`src/rtl/if_fetch_unit.sv`:
```
// if_fetch_unit: instruction fetch address, imem handshake, one-entry hold buffer and IF/ID register.
module if_fetch_unit #(
  parameter int ADDR_W = 32,
  parameter int INSTR_W = 32,
  parameter logic [ADDR_W-1:0] RESET_PC = '0
) (
  input  logic               clk,
  input  logic               rst_n,
  input  logic               pc_freeze,
  input  logic               IF_ID_freeze,
  input  logic               IF_ID_flush,
  input  logic               take_branch,
  input  logic [ADDR_W-1:0]  branch_target,
  output logic               imem_req,
  output logic [ADDR_W-1:0]  imem_addr,
  input  logic               imem_ready,
  input  logic [INSTR_W-1:0] imem_rdata,
  output logic [INSTR_W-1:0] IF_ID_instr,
  output logic [ADDR_W-1:0]  IF_ID_pc_plus4,
  output logic               IF_ID_valid
);
  typedef enum logic [1:0] {IDLE, FETCH, HOLD} state_t;
  state_t state_q, state_d;
  logic [ADDR_W-1:0] fetch_addr_q, fetch_addr_d, redir_addr_q, redir_addr_d, hold_pc4_q, hold_pc4_d;
  logic [ADDR_W-1:0] id_pc4_q, id_pc4_d, ld_pc4, addr_p4;
  logic [INSTR_W-1:0] hold_instr_q, hold_instr_d, id_instr_q, id_instr_d, ld_instr;
  logic redirect_pending_q, redirect_pending_d, id_valid_q, id_valid_d;
  logic br, fl, load;
  assign br = take_branch & ~pc_freeze;
  assign fl = IF_ID_flush & ~IF_ID_freeze;
  assign addr_p4 = fetch_addr_q + ADDR_W'(4);
  always_comb begin
    state_d = state_q;
    fetch_addr_d = fetch_addr_q;
    redirect_pending_d = redirect_pending_q;
    redir_addr_d = redir_addr_q;
    hold_instr_d = hold_instr_q;
    hold_pc4_d = hold_pc4_q;
    load = 1'b0;
    ld_instr = hold_instr_q;
    ld_pc4 = hold_pc4_q;
    case (state_q)
      IDLE: state_d = FETCH;
      FETCH:
        if (imem_ready) begin
          if (br) begin
            fetch_addr_d = branch_target;
            redirect_pending_d = 1'b0;
          end else if (redirect_pending_q) begin
            fetch_addr_d = redir_addr_q;
            redirect_pending_d = 1'b0;
          end else if (fl) begin
            fetch_addr_d = addr_p4;
          end else if (IF_ID_freeze) begin
            hold_instr_d = imem_rdata;
            hold_pc4_d = addr_p4;
            fetch_addr_d = addr_p4;
            state_d = HOLD;
          end else begin
            load = 1'b1;
            ld_instr = imem_rdata;
            ld_pc4 = addr_p4;
            fetch_addr_d = addr_p4;
          end
        end else if (br) begin
          redirect_pending_d = 1'b1;
          redir_addr_d = branch_target;
        end
      HOLD:
        if (br) begin
          fetch_addr_d = branch_target;
          state_d = FETCH;
        end else if (!IF_ID_freeze) begin
          load = ~fl;
          state_d = FETCH;
        end
      default: state_d = IDLE;
    endcase
    // load never coincides with freeze or flush, so freeze > flush > load > bubble reduces to this
    id_instr_d = IF_ID_freeze ? id_instr_q : load ? ld_instr : '0;
    id_pc4_d = IF_ID_freeze ? id_pc4_q : load ? ld_pc4 : '0;
    id_valid_d = IF_ID_freeze ? id_valid_q : load;
  end
  always_ff @(posedge clk or negedge rst_n) begin
    if (!rst_n) begin
      state_q <= IDLE;
      fetch_addr_q <= RESET_PC;
      redirect_pending_q <= 1'b0;
      redir_addr_q <= '0;
      hold_instr_q <= '0;
      hold_pc4_q <= '0;
      id_instr_q <= '0;
      id_pc4_q <= '0;
      id_valid_q <= 1'b0;
    end else begin
      state_q <= state_d;
      fetch_addr_q <= fetch_addr_d;
      redirect_pending_q <= redirect_pending_d;
      redir_addr_q <= redir_addr_d;
      hold_instr_q <= hold_instr_d;
      hold_pc4_q <= hold_pc4_d;
      id_instr_q <= id_instr_d;
      id_pc4_q <= id_pc4_d;
      id_valid_q <= id_valid_d;
    end
  end
  assign imem_req = (state_q == FETCH);
  assign imem_addr = fetch_addr_q;
  assign IF_ID_instr = id_instr_q;
  assign IF_ID_pc_plus4 = id_pc4_q;
  assign IF_ID_valid = id_valid_q;
endmodule

```
`config.mk`:
```
export PLATFORM = asap7
export DESIGN_NAME = if_fetch_unit
export DESIGN_NICKNAME = d
export VERILOG_FILES = /design/src/rtl/if_fetch_unit.sv
export SDC_FILE = /design/constraint.sdc
export NUM_CORES = 1
export LEC_CHECK = 0
export BUFFER_PORTS_ARGS = -buffer_cell BUFx2_ASAP7_75t_R
export CORE_UTILIZATION = 55
export CORNER = BC
export DETAILED_ROUTE_END_ITERATION = 7
export GPL_TIMING_DRIVEN = 0
export PLACE_DENSITY = 0.78
export SLEW_MARGIN = 25
export SYNTH_ARGS = -nofsm -noshare
export SYNTH_HDL_FRONTEND = slang
export SYNTH_SLANG_ARGS = --single-unit
```
`constraint.sdc`:
```
# times in ps, capacitances in fF
create_clock -name clk -period 320 [get_ports clk]
set_input_delay 64 -clock clk [delete_from_list [all_inputs] [get_ports clk]]
set_output_delay 64 -clock clk [all_outputs]
set_load 2 [all_outputs]
```
==> impl_metrics.toml, run 1 <==
[finish]
nets = 1507
seq_area_um2 = 74.3
area_growth_pct = 20.5
fill_cells = 1499
antennaDiodeCount = 0
drive_gt1_share_pct = 28.9
multi_input_area_um2 = 66.6
layout_commonest_cell = "BUFx2"
final_cell_mix = "BUFx2, DFFASRHQNx1, TIEHIx1"

[route]
vias_per_cell = 7.33
post_drt_wl_per_cell_um = 2.26
dr.pass1.iters = 4
m2Wirelength_um = 1170
m3WireLength_um = 1790
drc = 0
wl_m4_um = 485
num_vias = 11500
ant_nets = 0
drt_first_iter_violations = 257
routed_wl_um = 3550

[yosys]
synth_cells = 1050
ys_warn_count = 1
syn_area_per_cell_um2 = 0.146
synth_seq_cells = 196
ys_types = 35
netlist_area_um2 = 154
ys_seq_area_share_pct = 48.4

[global_routing]
grt_first_pass_wirelength_um = 5470
grt_max_degree = 69
grt_pass1_vias = 10300
gr-total-overflow = 0
grt_usage_pct = 12.4

[pwr]
ir_drop_mv = 9.22
power.density_mw_per_mm2 = 20500
leakage_nw = 86.8

[sta]
max_freq_mhz = 3940
relSlewSlack_pct = 64.9
rsz0062_at_grt = "no"
worst_slew_pin_slew_ps = 112
setup_viol = 0
min_period_over_period_pct = 79.3
hold_viol_final = 0
fin_crit_ps = 254
fin_setup_tns_ps = 0
finClkSkew_ps = 4.77
slew_violations = 0
layout_setup_ws_ps = 66.1

[worst_setup_path]
reg2reg_slack_ps = 66
reg2reg_from = "state_q[1]"
critPathLaunch = "state_q[1]"
cp-end-kind = "flop"
crit_fanout = 10
critPathRequiredTime_ps = 369
crit_path_start_kind = "flop"
crit_type = "flop to flop"
critical_path_arrival_ps = 303

[die]
ios = 169
rows = 61
die-height_um = 18.7
core_um2 = 275
initial_utilization_pct = 55.9
die_w_um = 18.7
dieArea_um2 = 350

[worst_hold_path]
hp-class = "primary input to asynchronous set/reset pin"

[place]
pre_cts_slack_ps = 43.1
gp_congestion = 0.598
io_buffers = 168
dpl.hpwl_um = 2760

[cts]
cts_tree = "done"
cts_buffers = 17
clk_pin_slew_ps = 16
root_buffer = "BUFx4"
htree_num_levels = 4
clock_latency_ps = 65
cts_hold_buf = 0
cts_resized = 0
clock-sinks = 196
cts_buffer_depth = 2
postCtsSetupBuffers = 0

[run_status]
status = "completed"

[flow_run]
max-cap-violations = 0
[path summary, 6_finish.rpt]
path	cells after the start	endpoint
min in group clk	2	hold_instr_q[22]
worst max-delay path	7	imem_addr[1]
worst min register to register	1	hold_pc4_q[3]
max in group asynchronous	5	hold_pc4_q[5]
worst min-delay path	2	redir_addr_q[16]
worst max register to register	7	imem_addr[1]
[logic make-up (layout without fill, tap and decap cells)]
family / Yosys count / after routing / synth area share, %
compound gates: 379 / 379 / 27.9
simple gates: 235 / 235 / 13.9
xor+xnor: 15 / 15 / 1.62
flops: 196 / 196 / 48.4
buf+inv: 224 / 428 / 8.26
other cells: 1 / 196 / 0.0285
[cell type report]
type / count / area share, %
tie cells: 196 / 4.63
inverters: 139 / 3.29
plain buffers: 85 / 3.56
clock inverters: 12 / 1.17
multi-input cells: 629 / 36.0
well taps: 122 / 1.92
repair buffers: 172 / 7.20
clock buffers: 20 / 2.11
flip-flops and latches: 196 / 40.1
[synthesized netlist by cell type (all sizes together)]
cell type	count	area, µm²
AOI21	41	4.78
OA21	48	4.90
NAND2	63	5.51
OR3	40	3.56
OR4	13	1.33
OAI21	18	2.10
NAND3	3	0.481
NOR2	53	4.64
AOI221	10	2.04
AND4	5	0.510
XNOR2	15	2.49
OR2	11	0.962
AO221	4	0.583
AO31	9	2.10
NOR3	2	0.321
AO21	141	12.4
OR5	3	0.350
AO22	41	5.38
AOI22	16	2.33
OAI22	2	0.292
TIEHI	1	0.0437
AND3	18	1.57
INV	139	6.09
OA211	20	2.33
OA31	2	0.437
AO32	27	3.15
AND2	24	2.10
DFFASRHQN	196	74.3
BUF	85	6.59
[report_power, final]
part / total (mW) / internal, mW / switching, mW
Combinational: 1.57 / 0.779 / 0.789
Sequential: 1.47 / 1.22 / 0.254
Clock: 0.752 / 0.373 / 0.379
[routing by layer]
| layer | global-route usage [%] | up-vias | part of all wire, % |
|---|---|---|---|
| M7 | 0 | - | 0 |
| M6 | 0 | 0 | 0 |
| M5 | 2.99 | 0 | 3.2 |
| M4 | 2.97 | 121 | 14 |
| M3 | 25.6 | 972 | 50 |
| M2 | 29.3 | 6263 | 33 |
| M1 | - | 4164 | - |
[per-stage QoR]
stage / util [%] / power (mW) / instances / area [µm²] / hold WS (ps)
global placement: 64.8 / 3.03 / 1535 / 178 / 40.7
global route: 67.4 / 3.90 / 1571 / 185 / 7.64
finish: 67.4 / 3.79 / 1571 / 185 / 9.74
floorplan: - / 2.71 / 1245 / 162 / 39.6
CTS: 67.3 / 3.79 / 1570 / 185 / 0.499
detailed placement: 65.1 / 3.05 / 1538 / 179 / 41.4
[sequential cells by signal, summed over array words and instances (netlist names)]
| signal | count |
|---|---|
| IF_ID_pc_plus4 | 32 |
| state_q | 2 |
| IF_ID_valid | 1 |
| redirect_pending_q | 1 |
| hold_pc4_q | 32 |
| imem_addr | 32 |
| IF_ID_instr | 32 |
| hold_instr_q | 32 |
| redir_addr_q | 32 |
[worst max-delay path, cell delays in order (launching register included)]
cell	delay [ps]
DFFASRHQNx1	53
INVx1	36
OR3x1	37
AND2x2	20
BUFx2	22
BUFx2	30
AO21x1	26
AOI21x1	10
Power figures use the tool's default switching activity.
==> run 2, diff against run 1 <==
clock period = 250 ps   (was 320 ps; I/O delays follow)
==> run 2 against run 1 <==
Cell count grew 4.3%. Clock-buffer cell count is the same. Worst hold slack gained 0.11 ps. Critical endpoint is now imem_addr[20].
==> impl_metrics.toml, run 2 (synthesis results as in run 1) <==
[run_status]
status = "completed"

[sta]
max_freq_mhz = 4040
finClkSkew_ps = 5.07
hold_viol_final = 0
min_period_over_period_pct = 99.1
fin_setup_tns_ps = 0
holdWs_ps = 9.85
setup_viol = 0
fin_crit_ps = 248
relSlewSlack_pct = 59.1
worst_slew_pin_slew_ps = 131
slew_violations = 0

[worst_setup_path]
crit_path_start_kind = "flop"
worst-r2r-cell-count = 8
critPathRequiredTime_ps = 298
critPathMaxStageDelay_ps = 54
slowest_stage = "DFFASRHQNx1"
critPathMostFrequentCell = "BUFx6f"
crit_fanout = 7
r2r-end = "imem_addr[20]"
critPathLaunch = "imem_addr[5]"
crit_type = "flop to flop"
reg2reg_from = "imem_addr[5]"
critical_path_arrival_ps = 296
crit_chain = "OR5x1 > BUFx3 > OR3x1 > BUFx6f > OR4x1 > BUFx6f > AO21x1 > AOI22x1"
setup.worst_path.end = "imem_addr[20]"
reg2reg_slack_ps = 2
cp-end-kind = "flop"

[finish]
area_growth_pct = 23.8
multi_input_area_um2 = 66.6
antennaDiodeCount = 0
nets = 1575
seq_area_um2 = 74.3
utilization_pct = 69.2
design_area_um2 = 190
drive_gt1_share_pct = 32.2
layout_commonest_cell = "BUFx2"
fill_cells = 1445
final_cell_mix = "BUFx2, DFFASRHQNx1, TIEHIx1"

[route]
routed_wl_um = 3620
dr.pass1.iters = 4
post_drt_wl_per_cell_um = 2.21
drt_first_iter_violations = 296
drc = 0
vias_per_cell = 7.24
ant_nets = 0
num_vias = 11900

[global_routing]
grt_pass1_vias = 10700
grt_max_degree = 69
gr-total-overflow = 0
grt_first_pass_wirelength_um = 5580
grt_usage_pct = 12.6

[cts]
clock-sinks = 196
root_buffer = "BUFx4"
cts_buffer_depth = 2
htree_num_levels = 4
cts_buffers = 17
clk_pin_slew_ps = 16
cts_tree = "done"
clock_latency_ps = 65

[die]
rows = 61
dieArea_um2 = 350
core_um2 = 275
die-height_um = 18.7
initial_utilization_pct = 55.9
die_w_um = 18.7
ios = 169

[pwr]
power.density_mw_per_mm2 = 25700
leakage_nw = 89.9
ir_drop_mv = 12.0
finalPower_mw = 4.89

[place]
gp_congestion = 0.598
dpl_cell_area_um2 = 179
dpl.hpwl_um = 2760
io_buffers = 168

[worst_hold_path]
hp-class = "primary input to flop"

[flow_run]
max-cap-violations = 0
run 2: changes by cell type in the layout (fill, tap and decap cells not counted), sizes merged:
cell  previous run  this run
BUF            277       345
run 2: power breakdown:
part | internal, mW | switching (mW) | leakage, nW
registers | 1.56 | 0.324 | 22.2
logic | 1.02 | 1.02 | 62.9
clock network | 0.477 | 0.485 | 4.77
total | 3.05 | 1.83 | 89.9
run 2: final cells by class:
cell class                 count  share of cell area, %
inverter                     139                   3.21
sequential                   196                   39.1
tap                          122                   1.87
multi-input combinational    629                   35.0
buffer                        85                   3.49
timing repair buffer         240                   9.63
tie                          196                   4.51
clock buffer                  20                   2.05
clock inverter                12                   1.13
run 2: how the worst min path moves through the flow:
stage / startpoint / to / slack [ps] / cells past startpoint
after detailed placement: hold_pc4_q[3] / hold_pc4_q[3] / 41 / 1
final: imem_rdata[6] / hold_instr_q[6] / 10 / 3
after global placement: hold_pc4_q[3] / hold_pc4_q[3] / 41 / 1
after global routing: imem_rdata[6] / hold_instr_q[6] / 7 / 3
after floorplan: rst_n / IF_ID_instr[0] / 33 / 0
after CTS: branch_target[30] / redir_addr_q[30] / 0.2 / 2
run 2: timing repair:
action                                  CTS  global route
endpoints found under the hold margin    96             1
setup buffers                             0             2
hold buffers                             66             1
resized for setup                         1             2
endpoints found under the setup margin    2            14
run 2: layer usage:
metal	wire (µm)	share of wire (%)	global-route usage (%)	vias up
M6	0	0	0	0
M3	1840	51	26.6	968
M5	111	3.1	2.82	0
M4	499	14	2.96	121
M2	1170	32	29.4	6477
M7	0	0	0	-
M1	-	-	-	4300
run 2: worst max-delay path: cells and delay by family, from the launching register on:
family / cells / cell delay (ps)
flops: 1 / 54
buf+inv: 3 / 53
simple gates: 3 / 92
compound gates: 2 / 29
run 2: per-stage QoR:
stage,cells,worst slack (ps)
final,1639,2.19
after global routing,1639,-2.96
after CTS,1636,3.29
after detailed placement,1538,-12.9
after global placement,1535,-59.6
after floorplan,1245,22.7
==> run 3, diff against run 2 <==
CORE_UTILIZATION = 53   (was 55)
PLACE_DENSITY = 0.79   (was 0.78)
clock period = 200 ps   (was 250 ps; I/O delays follow)
==> run 3 against run 2 <==
The flow now finishes with violations (negative setup slack). Clock-buffer cell count increased by 5. Power is 38% higher. Worst setup slack got worse by 21 ps. First-iteration DRC count grew 44%. Via count is 11% higher. Critical endpoint unchanged. Largest power group unchanged.
==> impl_metrics.toml, run 3 (synthesis results as in run 1) <==
[worst_setup_path]
crit_path_start_kind = "flop"
slowest_stage = "OR5x1"
path_buf_inv = 1
cp-end-kind = "flop"
critPathMaxStageDelay_ps = 47
crit_type = "flop to flop"
critPathRequiredTime_ps = 248
critPathTopFamily = "simple AND/OR/NAND/NOR gates"
path_depth = 6
reg2reg_slack_ps = -18
crit_fanout = 6
worst-r2r-cell-count = 6
critical_path_arrival_ps = 267
crit_chain = "OR5x1 > OR3x2 > OR4x1 > BUFx6f > AO21x1 > AOI22x1"

[pwr]
ir_drop_mv = 11.8
leakage_nw = 116
power.density_mw_per_mm2 = 31900
finalPower_mw = 6.75

[place]
dpl.hpwl_um = 2760
gp_congestion = 0.581
io_buffers = 168
dp_cells = 1539
dpl_cell_area_um2 = 179

[sta]
setup_viol = 91
min_period_over_period_pct = 109
finClkSkew_ps = 4.66
worst_slew_pin_slew_ps = 168
rsz0062_at_grt = "yes"
hold_viol_final = 0
slew_violations = 0
fin_crit_ps = 218
max_freq_mhz = 4580
layout_setup_ws_ps = -18.4
relSlewSlack_pct = 47.6

[finish]
layout.cells.non_filler = 1800
area_growth_pct = 37.6
drive_gt1_share_pct = 41.8
layout_commonest_cell = "BUFx2"
antennaDiodeCount = 0
design_area_um2 = 211
utilization_pct = 74.5
final_cell_mix = "BUFx2, DFFASRHQNx1, TIEHIx1"
nets = 1735

[die]
initial_utilization_pct = 54.1
die-height_um = 19.0
ios = 169
core_um2 = 284
die_w_um = 19.0
dieArea_um2 = 362
rows = 62

[cts]
clock-sinks = 196
clk_pin_slew_ps = 15
clock_latency_ps = 65
cts_buffer_depth = 2
root_buffer = "BUFx4"
htree_num_levels = 4
cts_tree = "done"
cts_buffers = 17

[run_status]
violations = "negative setup slack"
status = "finished with violations"

[route]
drt_first_iter_violations = 426
num_vias = 13200
drc = 0
dr.pass1.iters = 4
routed_wl_um = 4230
ant_nets = 0
post_drt_wl_per_cell_um = 2.35
vias_per_cell = 7.31

[global_routing]
grt_usage_pct = 13.0
busiest_layer = "M2"
grt_pass1_vias = 11100
use_m3_pct = 27.0
grt_max_degree = 82
globalRoutem2Util_pct = 30.6
grt_first_pass_wirelength_um = 5970
gr-total-overflow = 0
gr-usage-m4_pct = 2.88

[flow_run]
max-cap-violations = 0

[worst_hold_path]
holdPathStages = 3
hp-class = "primary input to flop"
-- run 3: changes by cell type in the layout (fill, tap and decap cells not counted), moves of 10 or more --
cell and delta:
BUFx12f +19, AO22x2 +27, AO22x1 -27, BUFx3 +93
INVx1 -15, BUFx6f +49, INVx2 +10
-- run 3: worst reg2reg max path: cells and delay by family (launching register included) --
| kind | cells | stage delay, ps |
|---|---|---|
| buffers and inverters | 1 | 18 |
| flip-flops | 1 | 46 |
| AO/OA/AOI/OAI | 2 | 29 |
| AND/OR/NAND/NOR | 3 | 112 |
-- run 3: layer usage --
metal / part of all wire (%) / wire length [µm] / vias to the layer above
M1: - / - / 4622
M2: 31 / 1310 / 7131
M3: 51 / 2170 / 1248
M4: 14 / 599 / 150
M5: 3.5 / 147 / 2
M6: 0 / 0 / 0
M7: 0 / 0 / -
-- run 3: final cells by class --
type / instances / area (µm²)
Sequential cell: 196 / 74.3
Fill cell: 1247 / 72.4
Multi-Input combinational cell: 632 / 68.6
Timing Repair Buffer: 401 / 34.3
Buffer: 81 / 10.5
Tie cell: 196 / 8.57
Inverter: 139 / 6.44
Clock buffer: 25 / 4.68
Tap cell: 124 / 3.62
Clock inverter: 6 / 0.496
-- run 3: path summary, 6_finish.rpt --
path,startpoint,end
max,imem_addr[6],imem_addr[20]
min,branch_target[20],redir_addr_q[20]
max reg2reg,imem_addr[6],imem_addr[20]
min reg2reg,hold_pc4_q[3],hold_pc4_q[3]
max in group asynchronous,rst_n,IF_ID_instr[14]
min in group asynchronous,rst_n,redir_addr_q[11]
-- run 3: stage by stage --
| step | hold WS [ps] | setup WS [ps] | TNS [ps] |
|---|---|---|---|
| after floorplan | 23.1 | -27.0 | -566 |
| after global placement | 40.7 | -98.7 | -20828 |
| after global routing | -0.112 | -21.8 | -1096 |
| after CTS | 0.00228 | -27.9 | -896 |
| after detailed placement | 40.9 | -47.9 | -4869 |
| final | 2.31 | -18.4 | -702 |
-- run 3: timing repair --
item,4_1_cts,5_1_grt
setup buffers,61,50
endpoints found under the setup margin,195,199
hold endpoints to repair,130,21
pin swaps,29,52
hold buffers,83,21
resized for setup,84,165
gates cloned,4,18
-- run 3: where the power goes --
| part | switching (mW) | internal [mW] | total, mW |
|---|---|---|---|
| Sequential | 0.341 | 1.95 | 2.29 |
| Combinational | 1.55 | 1.71 | 3.26 |
| Clock | 0.544 | 0.657 | 1.20 |
